[src/rtl/obf_state_bank.sv]
`default_nettype none
// ============================================================================
//  Module      : obf_state_bank
//  Description : WIDTH-bit restorable state register with a DEPTH-entry
//                circular checkpoint buffer. On request it substitutes a
//                past next-state value into q, then swaps the live value back.
//  Revision    : 1.0 - initial release
// ============================================================================
module obf_state_bank #(
    parameter int WIDTH = 8,
    parameter int DEPTH = 4,
    parameter int SEL_W = $clog2(DEPTH)
) (
    input  logic             clk,
    input  logic             reset,
    input  logic [WIDTH-1:0] d,
    output logic [WIDTH-1:0] q,
    input  logic             capture_en,
    input  logic             freeze,
    input  logic             restore_req,
    input  logic [SEL_W-1:0] restore_sel,
    output logic             busy,
    output logic [SEL_W:0]   ckpt_count,
    output logic             restore_done,
    output logic             restore_err
);

    typedef enum logic [1:0] {
        ST_RUN       = 2'd0,
        ST_FREEZE    = 2'd1,
        ST_RESTORE   = 2'd2,
        ST_SWAP_BACK = 2'd3
    } state_t;

    localparam logic [SEL_W:0] c_depth = (SEL_W + 1)'(DEPTH);

    state_t           r_state;
    logic [WIDTH-1:0] r_q;
    logic [WIDTH-1:0] r_hold;
    logic [WIDTH-1:0] r_buf [DEPTH];
    logic [SEL_W-1:0] r_wr_ptr;
    logic [SEL_W:0]   r_count;
    logic             r_busy;
    logic             r_done;
    logic             r_err;

    logic [SEL_W-1:0] w_rd_idx;
    logic             w_sel_valid;

    // Age 0 is the entry just behind the write pointer; SEL_W-bit arithmetic wraps modulo DEPTH.
    always_comb begin
        w_rd_idx    = r_wr_ptr - SEL_W'(1) - restore_sel;
        w_sel_valid = ({1'b0, restore_sel} < r_count);
    end

    // Bank state machine: state, live register, hold register and checkpoint ring.
    always_ff @(posedge clk) begin
        if (!reset) begin
            r_state  <= ST_RUN;
            r_q      <= '0;
            r_hold   <= '0;
            r_wr_ptr <= '0;
            r_count  <= '0;
            r_busy   <= 1'b0;
            r_done   <= 1'b0;
            r_err    <= 1'b0;
        end else begin
            r_done <= 1'b0;
            r_err  <= 1'b0;
            case (r_state)
                ST_RUN: begin
                    r_q <= d;
                    if (freeze) begin
                        r_state <= ST_FREEZE;
                    end else if (restore_req && w_sel_valid) begin
                        // The live value is parked so it can be swapped back afterwards.
                        r_hold  <= r_q;
                        r_q     <= r_buf[w_rd_idx];
                        r_state <= ST_RESTORE;
                        r_busy  <= 1'b1;
                    end else begin
                        if (restore_req) begin
                            r_err <= 1'b1;
                        end
                        if (capture_en) begin
                            r_buf[r_wr_ptr] <= d;
                            r_wr_ptr        <= r_wr_ptr + SEL_W'(1);
                            if (r_count != c_depth) begin
                                r_count <= r_count + (SEL_W + 1)'(1);
                            end
                        end
                    end
                end
                ST_FREEZE: begin
                    r_q <= d;
                    if (!freeze) begin
                        r_state <= ST_RUN;
                    end
                end
                ST_RESTORE: begin
                    // q keeps the checkpoint until the request is withdrawn.
                    if (!restore_req) begin
                        r_q     <= r_hold;
                        r_done  <= 1'b1;
                        r_state <= ST_SWAP_BACK;
                    end
                end
                ST_SWAP_BACK: begin
                    r_q     <= d;
                    r_busy  <= 1'b0;
                    r_state <= ST_RUN;
                end
                default: begin
                    r_state <= ST_RUN;
                    r_busy  <= 1'b0;
                end
            endcase
        end
    end

    assign q            = r_q;
    assign busy         = r_busy;
    assign ckpt_count   = r_count;
    assign restore_done = r_done;
    assign restore_err  = r_err;

endmodule
`default_nettype wire

[config.mk]
export PLATFORM = asap7
export DESIGN_NAME = obf_state_bank
export DESIGN_NICKNAME = d
export VERILOG_FILES = /design/src/rtl/obf_state_bank.sv
export SDC_FILE = /design/constraint.sdc
export NUM_CORES = 1
export LEC_CHECK = 0
export ABC_AREA = 1
export BUFFER_PORTS_ARGS = -buffer_cell BUFx2_ASAP7_75t_R
export CAP_MARGIN = 20
export CORE_MARGIN = 0.75
export CORE_UTILIZATION = 55
export CORNER = BC
export CTS_BUF_LIST = BUFx4_ASAP7_75t_R BUFx8_ASAP7_75t_R
export DETAILED_ROUTE_END_ITERATION = 7
export PLACE_DENSITY = 0.76
export SYNTH_ARGS = -nofsm -noshare
export SYNTH_HDL_FRONTEND = slang
export SYNTH_SLANG_ARGS = --single-unit
[constraint.sdc]
# times in ps, capacitances in fF
create_clock -name clk -period 275 [get_ports clk]
set_input_delay 27.5 -clock clk [delete_from_list [all_inputs] [get_ports clk]]
set_output_delay 27.5 -clock clk [all_outputs]
set_load 1 [all_outputs]
==> results.py, run 1 <==
metrics = {
    "run_status": {
        "outcome": "finished clean",
    },
    "place": {
        "dpl.hpwl_um": 623,
        "preCtsSetupSlack_ps": 40.2,
        "dp.cells": 479,
        "io_buffers": 28,
        "gp_congestion": 0.595,
    },
    "clock_network": {
        "cts_buffers": 9,
        "clock_latency_ps": 46,
        "htree_num_levels": 3,
        "ctsResizeCount": 0,
        "cts_setup_buffers": 0,
        "cts_tree": "done",
        "holdBufCountCts": 2,
        "clock_path_buffers": 2,
        "root_buffer": "BUFx4",
        "clk_pin_slew_ps": 16,
        "cts_sinks": 58,
    },
    "worst_setup_path": {
        "worstReg2RegEnd": "r_buf[1][2]$_DFFE_PP_",
        "ff2ff_path_depth": 9,
        "crit_chain": "NOR2x2 > NAND2x1 > AOI21x1 > NOR2x2 > NAND2x2 > NOR2x2 > NAND2x2 > NOR2x1 > NOR2x1",
        "path_class": "register to register",
        "worstPathMaxFanout": 19,
        "crit_path_max_incr_delay_ps": 58,
        "rrSetupSlack_ps": 35,
        "cp-end-kind": "register",
        "critPathSlowestCell": "DFFHQNx1",
        "startpoint_type": "register",
        "rr_startpoint": "ckpt_count[0]$_SDFFE_PN0P_",
        "cp.required_ps": 311,
        "cpMostUsedCell": "NOR2x2",
        "worstPathArrival_ps": 275,
    },
    "yosys": {
        "postSynthAreaPerCell_sq_um": 0.121,
        "ys_types": 25,
        "synth_most_common_cell": "NAND2x1",
        "yosysWarningCount": 1,
        "syn_nets": 415,
        "synth_common_cells": "NAND2x1 (66), DFFHQNx1 (58), INVx1 (52)",
        "synth_async_sr_flop_share": 0,
        "synthesis.area_sq_um": 48.4,
        "netlist.top_cell.by_area": "DFFHQNx1",
        "synthTopCellsByArea": "DFFHQNx1 (35%), NAND2x1 (12%), NOR2x1 (7.2%)",
        "synth.top_cell.area_share": 0.350,
        "ys_seq_area_frac": 0.350,
        "ys.flop_type": "DFFHQNx1",
        "synthCells": 400,
        "synth_seq_cells": 58,
    },
    "floorplanning": {
        "start_util": 0.564,
        "die_width_um": 10.9,
        "rows": 34,
        "ios": 29,
        "core_sq_um": 85.8,
        "die_y_um": 10.9,
        "die-area_sq_um": 118,
    },
    "sta": {
        "rsz0062_at_grt": "no",
        "hold_viol": 0,
        "setup_violations": 0,
        "final.setup.worst_slack_ps": 35.4,
        "fin_crit_sh": 0.871,
        "final-max-slew-violation-count": 0,
        "tightestPinTransition_ps": 103,
        "fin_skew_ps": 3.32,
        "relSlewSlack": 0.678,
        "setup_tns_ps": 0,
        "max_freq_mhz": 4170,
        "period_minus_slack_ps": 240,
    },
    "global_routing": {
        "grt_max_degree": 31,
        "grt_overflow": 0,
        "grt_pass1_wl_um": 1420,
        "grt_pass1_vias": 3090,
        "track_usage": 0.0904,
    },
    "finish": {
        "final_nets": 439,
        "diodes": 0,
        "post-route-util": 0.613,
        "layout-drive-gt1-share": 0.210,
        "syn2layout_area_growth_pct": 8.77,
        "instances_no_fill": 496,
    },
    "worst_hold_path": {
        "min_path_type": "input pin to register",
        "hold_depth": 3,
        "hold_path_end": "r_buf[1][4]$_DFFE_PP_",
        "hp-start": "d[4]",
    },
    "job": {
        "maxCapViolCount": 0,
    },
    "drt": {
        "drt_iter0_drc": 90,
        "wl_m2_um": 356,
        "post_drt_wl_per_cell_um": 1.70,
        "drc": 0,
        "dr_wl_m4_um": 60,
        "route.m3.wl_um": 404,
        "antenna_left": 0,
        "vias": 3275,
        "routed_wl_um": 844,
        "dr.pass1.iters": 3,
        "avgViaCountPerCell": 6.60,
    },
    "power": {
        "p_leak_nw": 30.8,
        "powerDensity_nw_per_um2": 18000,
        "ir_drop_mv": 4.18,
        "power_mw": 0.945,
    },
}
## worst max-delay path: cells and delay by family (launching register included)
kind,cells,cell delay (ps)
AO/OA/AOI/OAI,1,18
flip-flops,1,58
AND/OR/NAND/NOR,8,142
## how the worst max path moves through the flow
stage / to / from / slack, ps
5_1_grt: r_buf[1][2]$_DFFE_PP_ / ckpt_count[1]$_SDFFE_PN0P_ / 23
3_3_place_gp: r_buf[1][1]$_DFFE_PP_ / ckpt_count[0]$_SDFFE_PN0P_ / 44
4_1_cts: r_buf[1][2]$_DFFE_PP_ / ckpt_count[0]$_SDFFE_PN0P_ / 40
6_report: r_buf[1][2]$_DFFE_PP_ / ckpt_count[0]$_SDFFE_PN0P_ / 35
3_5_place_dp: r_buf[1][0]$_DFFE_PP_ / ckpt_count[0]$_SDFFE_PN0P_ / 40
2_1_floorplan: r_buf[2][6]$_DFFE_PP_ / ckpt_count[1]$_SDFFE_PN0P_ / 67
## where the power goes
part / internal [mW] / switching, mW / total [mW]
clock network: 0.115 / 0.115 / 0.230
registers: 0.408 / 0.0293 / 0.437
logic: 0.115 / 0.162 / 0.277
## per-stage QoR
step / hold WS [ps] / area, sq um
global route: 0.396 / 52.6
detailed placement: 44.1 / 51.0
global placement: 43.7 / 51.0
finish: 0.886 / 52.6
floorplan: 27.5 / 48.4
CTS: 0.506 / 52.6
## cell type report
class,count,area [sq um]
fill,480,33.2
multi-input combinational,267,27.3
sequential,58,16.9
timing repair buffer,33,2.45
inverter,55,2.45
tap,68,1.98
clock buffer,12,1.30
clock inverter,3,0.190
## state kept, by name (all words and copies together) (netlist names)
name and flops:
r_buf 32, q 8, r_hold 8, ckpt_count 3, r_state 2, r_wr_ptr 2
busy 1, restore_done 1, restore_err 1
## metal layers
| metal | vias to the layer above | share of wire | track usage |
|---|---|---|---|
| M1 | 1343 | - | - |
| M2 | 1764 | 0.42 | 0.214 |
| M3 | 136 | 0.48 | 0.176 |
| M4 | 32 | 0.071 | 0.0268 |
| M5 | 0 | 0.025 | 0.0240 |
| M6 | 0 | 0 | 0 |
| M7 | - | 0 | 0 |
## cells in the final DEF (no fill, tap or decap), types with 3 or more instances in the layout
cell type and count:
AND2x2 12, INVx1 52, BUFx3 3, AOI21x1 26, OAI21x1 22, XOR2x2 6
AND3x1 7, NOR2x1 40, OR4x1 16, AOI22x1 8, OA21x2 4, NAND2x2 5
NAND3x1 6, DFFHQNx1 58, BUFx2 30, AO21x1 34, NOR2x2 4, NAND2x1 66
BUFx4 11, OA211x2 8, INVx2 5
## logic make-up (layout without fill, tap and decap cells)
| kind of cell | Yosys count | in the layout | share of synthesized area |
|---|---|---|---|
| buffers and inverters | 75 | 103 | 0.0853 |
| DFF | 58 | 58 | 0.350 |
| and+or+nand+nor | 158 | 158 | 0.312 |
| AOI/OAI and AO/OA | 103 | 103 | 0.233 |
| xor gates and xnor gates | 6 | 6 | 0.0199 |
Power figures use the tool's default switching activity.
==> run 2, diff against run 1 <==
Settings changed: BUFFER_PORTS_ARGS -buffer_cell BUFx2_ASAP7_75t_R to not set, DONT_BUFFER_PORTS set to 1, PLACE_DENSITY 0.76 to 0.73.
==> results.py, run 2 (synthesis results as in run 1) <==
metrics = {
    "sta": {
        "tightestPinTransition_ps": 102,
        "relSlewSlack": 0.683,
        "final-max-slew-violation-count": 0,
        "fin_crit_sh": 0.950,
        "setup_violations": 0,
        "rsz0062_at_grt": "no",
        "period_minus_slack_ps": 261,
        "max_freq_mhz": 3830,
        "hold_viol": 0,
        "setup_tns_ps": 0,
        "fin_skew_ps": 3.55,
    },
    "drt": {
        "routed_wl_um": 848,
        "post_drt_wl_per_cell_um": 1.76,
        "vias": 3176,
        "avgViaCountPerCell": 6.58,
        "drc": 0,
        "dr.pass1.iters": 2,
        "antenna_left": 0,
        "drt_iter0_drc": 36,
    },
    "worst_setup_path": {
        "worstPathArrival_ps": 300,
        "worstPathMaxFanout": 19,
        "cp.required_ps": 313,
        "path_class": "register to register",
        "startpoint_type": "register",
        "cp-end-kind": "register",
    },
    "floorplanning": {
        "rows": 34,
        "start_util": 0.564,
        "ios": 29,
        "die-area_sq_um": 118,
        "die_width_um": 10.9,
        "core_sq_um": 85.8,
        "die_y_um": 10.9,
    },
    "power": {
        "pwr-share-comb": 0.285,
        "p_int_mw": 0.628,
        "ir_drop_mv": 5.15,
        "p_sw_frac": 0.331,
        "p_clk_frac": 0.250,
        "pwr-share-seq": 0.465,
        "powerDensity_nw_per_um2": 18200,
        "p_switching_mw": 0.311,
        "p_leak_nw": 30.1,
    },
    "finish": {
        "final_nets": 425,
        "layout_common_cells": "NAND2x1 (66), DFFHQNx1 (58), INVx1 (52), NOR2x1 (40), AO21x1 (34)",
        "layout-drive-gt1-share": 0.186,
        "n_fill_cell": 481,
        "instances_no_fill": 483,
        "layout_commonest_cell": "NAND2x1",
        "syn2layout_area_growth_pct": 6.78,
        "diodes": 0,
        "largest_reg_flops": 32,
        "top_register": "r_buf",
    },
    "clock_network": {
        "htree_num_levels": 3,
        "clk_pin_slew_ps": 16,
        "ctsResizeCount": 0,
        "cts_tree": "done",
        "holdBufCountCts": 16,
        "cts_buffers": 9,
        "clock_path_buffers": 2,
        "clock_latency_ps": 47,
        "cts_sinks": 58,
        "cts_setup_buffers": 0,
        "root_buffer": "BUFx4",
    },
    "worst_hold_path": {
        "min_path_type": "input pin to register",
    },
    "global_routing": {
        "track_usage": 0.0925,
        "grt_overflow": 0,
        "grt_pass1_wl_um": 1420,
        "grt_max_degree": 31,
        "grt_pass1_vias": 2964,
    },
    "place": {
        "gp_congestion": 0.573,
        "dp.cells": 451,
        "dpl.hpwl_um": 621,
        "io_buffers": 0,
    },
    "run_status": {
        "outcome": "finished clean",
    },
    "job": {
        "maxCapViolCount": 0,
    },
}
run 2: final cells by class:
type	instances	area, sq um	share of cell area
multi-input cells	267	27.3	0.529
inverters	55	2.45	0.0474
repair buffers	19	1.43	0.0277
clock buffers	11	1.20	0.0232
clock inverters	5	0.350	0.00678
flip-flops and latches	58	16.9	0.327
well taps	68	1.98	0.0384
run 2: worst max-delay path, stage by stage, from the launching register on:
cell      delay (ps)
DFFHQNx1          58
NOR2x2            12
NAND2x1            8
AOI21x1           19
NOR2x2            16
NAND2x2           23
NOR2x2            39
NAND2x2           36
NOR2x1            11
BUFx2             16
NOR2x1             6
run 2: final timing paths:
kind                              startpoint                      end  slack (ps)  cells past startpoint
hold / removal                          d[2]    r_buf[1][2]$_DFFE_PP_         0.2                      3
hold reg to reg      r_state[0]$_SDFFE_PN0P_  r_state[1]$_SDFFE_PN0P_          43                      1
setup reg to reg  ckpt_count[0]$_SDFFE_PN0P_    r_buf[1][4]$_DFFE_PP_          14                     10
setup / recovery  ckpt_count[0]$_SDFFE_PN0P_    r_buf[1][4]$_DFFE_PP_          14                     10
run 2: per-stage QoR:
step	area (sq um)	utilization	hold slack (ps)	setup WS, ps	total power [mW]
2_1_floorplan	48.4	-	27.5	67.1	0.692
3_3_place_gp	48.9	0.571	27.2	30.6	0.702
3_5_place_dp	48.9	0.571	27.4	27.4	0.705
4_1_cts	51.6	0.602	0.164	18.5	0.942
5_1_grt	51.6	0.602	0.610	5.77	0.969
6_report	51.6	0.602	0.195	13.8	0.940
run 2: routing by layer:
layer / part of all wire / vias to the layer above / global-route usage / routed length [um]
M2: 0.42 / 1686 / 0.221 / 358
M4: 0.071 / 32 / 0.0251 / 60
M6: 0 / 0 / 0 / 0
M7: 0 / - / 0 / 0
M3: 0.47 / 142 / 0.174 / 400
M5: 0.034 / 0 / 0.0320 / 29
M1: - / 1316 / - / -
run 2: power by group through the flow:
stage                     Combinational [mW]  Sequential (mW)  Clock [mW]
final                                  0.268            0.437       0.235
after global routing                   0.282            0.440       0.247
after CTS                              0.268            0.437       0.237
after detailed placement               0.257            0.448           0
after global placement                 0.255            0.448           0
after floorplan                        0.250            0.442           0
==> run 3, diff against run 2 <==
Settings changed: ABC_AREA 1 to not set.
==> results.py, run 3 <==
metrics = {
    "floorplanning": {
        "die_width_um": 10.3,
        "rows": 32,
        "die_y_um": 10.3,
        "start_util": 0.564,
        "ios": 29,
        "core_sq_um": 76.0,
        "die-area_sq_um": 107,
    },
    "worst_setup_path": {
        "startpoint_type": "register",
        "cpMostUsedCell": "AND2x2",
        "crit_path_max_incr_delay_ps": 62,
        "cp-end-kind": "register",
        "critPathBufInv": 1,
        "path_class": "register to register",
        "crit_family": "simple AND/OR/NAND/NOR gates",
        "worstPathArrival_ps": 267,
        "worstPathMaxFanout": 16,
        "cp.required_ps": 318,
        "crit_chain": "AND2x2 > AND2x2 > AND5x2 > NOR2x1 > AO21x1 > BUFx2",
        "critPathSlowestCell": "DFFHQNx1",
    },
    "place": {
        "gp_congestion": 0.555,
        "io_buffers": 0,
        "dpl.hpwl_um": 522,
        "preCtsSetupSlack_ps": 58.3,
        "dpl_cell_area_sq_um": 43.2,
        "dp.cells": 390,
    },
    "yosys": {
        "synthCells": 343,
        "synth_seq_cells": 58,
        "synth_async_sr_flop_share": 0,
        "synth.top_cell.area_share": 0.394,
        "synth_common_cells": "DFFHQNx1 (58), AO21x1 (57), INVx1 (47)",
        "netlist.top_cell.by_area": "DFFHQNx1",
        "postSynthAreaPerCell_sq_um": 0.125,
        "yosysWarningCount": 1,
        "synthesis.area_sq_um": 42.9,
        "ys_seq_area_frac": 0.394,
        "ys.flop_type": "DFFHQNx1",
        "synth_most_common_cell": "DFFHQNx1",
        "syn_nets": 358,
        "ys_types": 30,
        "synthTopCellsByArea": "DFFHQNx1 (39%), AO21x1 (12%), OA211x2 (9.0%)",
    },
    "finish": {
        "post-route-util": 0.619,
        "layout_commonest_cell": "DFFHQNx1",
        "instances_no_fill": 433,
        "largest_reg_flops": 32,
        "layout_common_cells": "DFFHQNx1 (58), AO21x1 (57), INVx1 (47), OA211x2 (33), NOR2x1 (28)",
        "n_fill_cell": 462,
        "final_area_sq_um": 47.0,
        "top_register": "r_buf",
        "syn2layout_area_growth_pct": 9.61,
        "layout-drive-gt1-share": 0.350,
        "diodes": 0,
        "final_nets": 379,
    },
    "drt": {
        "drc": 0,
        "routed_wl_um": 771,
        "antenna_left": 0,
        "route.m3.wl_um": 391,
        "vias": 2938,
        "wl_m2_um": 302,
        "dr.pass1.iters": 4,
        "drt_iter0_drc": 63,
        "post_drt_wl_per_cell_um": 1.78,
        "dr_wl_m4_um": 55,
        "avgViaCountPerCell": 6.79,
    },
    "clock_network": {
        "cts_buffers": 9,
        "cts_tree": "done",
        "clock_latency_ps": 46,
        "ctsResizeCount": 0,
        "clk_pin_slew_ps": 15,
        "cts_sinks": 58,
        "htree_num_levels": 3,
        "clock_path_buffers": 2,
        "root_buffer": "BUFx4",
    },
    "power": {
        "p_leak_nw": 30.0,
        "power_mw": 0.858,
        "ir_drop_mv": 3.62,
        "powerDensity_nw_per_um2": 18200,
    },
    "sta": {
        "rsz0062_at_grt": "no",
        "fin_skew_ps": 3.46,
        "hold_ws_ps": 3.22,
        "final-max-slew-violation-count": 0,
        "setup_violations": 0,
        "max_freq_mhz": 4460,
        "period_minus_slack_ps": 224,
        "setup_tns_ps": 0,
        "relSlewSlack": 0.696,
        "tightestPinTransition_ps": 97.2,
        "final.setup.worst_slack_ps": 50.7,
        "hold_viol": 0,
        "fin_crit_sh": 0.815,
    },
    "global_routing": {
        "grt_pass1_wl_um": 1250,
        "grt_max_degree": 29,
        "grt_overflow": 0,
        "track_usage": 0.0913,
        "grt_pass1_vias": 2676,
    },
    "worst_hold_path": {
        "min_path_type": "input pin to register",
    },
    "run_status": {
        "outcome": "finished clean",
    },
    "job": {
        "maxCapViolCount": 0,
    },
}
==> run 3: cell types whose count changed after synthesis, moves of 6 or more <==
cell / delta
AO21x1: +23
AOI21x1: -26
AOI22x1: -8
NAND2x1: -42
NOR2x1: -12
OA211x2: +25
OA21x2: +10
OAI21x1: -20
OR4x1: -12
XNOR2x2: +6
==> run 3: worst reg2reg max path, stage by stage, from the launching register on <==
cell,delay (ps)
DFFHQNx1,62
AND2x2,30
AND2x2,26
AND5x2,52
NOR2x1,21
AO21x1,17
BUFx2,14
==> run 3: cell type report <==
cell class	count	area, sq um	share of cell area
Timing Repair Buffer	30	2.23	0.0474
Tap cell	64	1.87	0.0397
Inverter	48	2.11	0.0449
Sequential cell	58	16.9	0.359
Multi-Input combinational cell	217	22.1	0.469
Clock inverter	3	0.248	0.00527
Clock buffer	13	1.62	0.0344
==> run 3: per-layer routing <==
layer / GRT usage / vias up / share of wire
M1: - / 1207 / -
M2: 0.194 / 1579 / 0.39
M3: 0.187 / 122 / 0.51
M4: 0.0315 / 30 / 0.071
M5: 0.0293 / 0 / 0.027
M6: 0 / 0 / 0
M7: 0 / - / 0
==> run 3: where the power goes <==
part	leakage (nW)	internal [mW]	total (mW)	switching [mW]
Combinational	19.7	0.103	0.177	0.0741
Sequential	8.79	0.382	0.407	0.0251
Clock	1.47	0.149	0.274	0.125
==> run 3: logic make-up (layout without fill, tap and decap cells) <==
logic type      Yosys count  count (layout)  share of synthesized area
simple gates            100             100                      0.227
compound gates          110             110                      0.261
buf+inv                  68              94                     0.0921
xor+xnor                  7               7                     0.0262
flops                    58              58                      0.394
==> run 3: what timing repair did <==
item                                    4_1_cts  5_1_grt
endpoints found under the setup margin        0        0
hold buffers                                 27        0
hold endpoints to repair                     49        0
setup buffers                                 0        0
==> run 3: worst paths after layout <==
check | from | end | slack, ps | depth (start not counted)
min | d[5] | q[5]$_SDFFE_PN0P_ | 3 | 2
min reg2reg | ckpt_count[0]$_SDFFE_PN0P_ | ckpt_count[0]$_SDFFE_PN0P_ | 50 | 2
max reg2reg | r_state[1]$_SDFFE_PN0P_ | r_buf[2][3]$_DFFE_PP_ | 51 | 6
max | r_state[1]$_SDFFE_PN0P_ | r_buf[2][3]$_DFFE_PP_ | 51 | 6
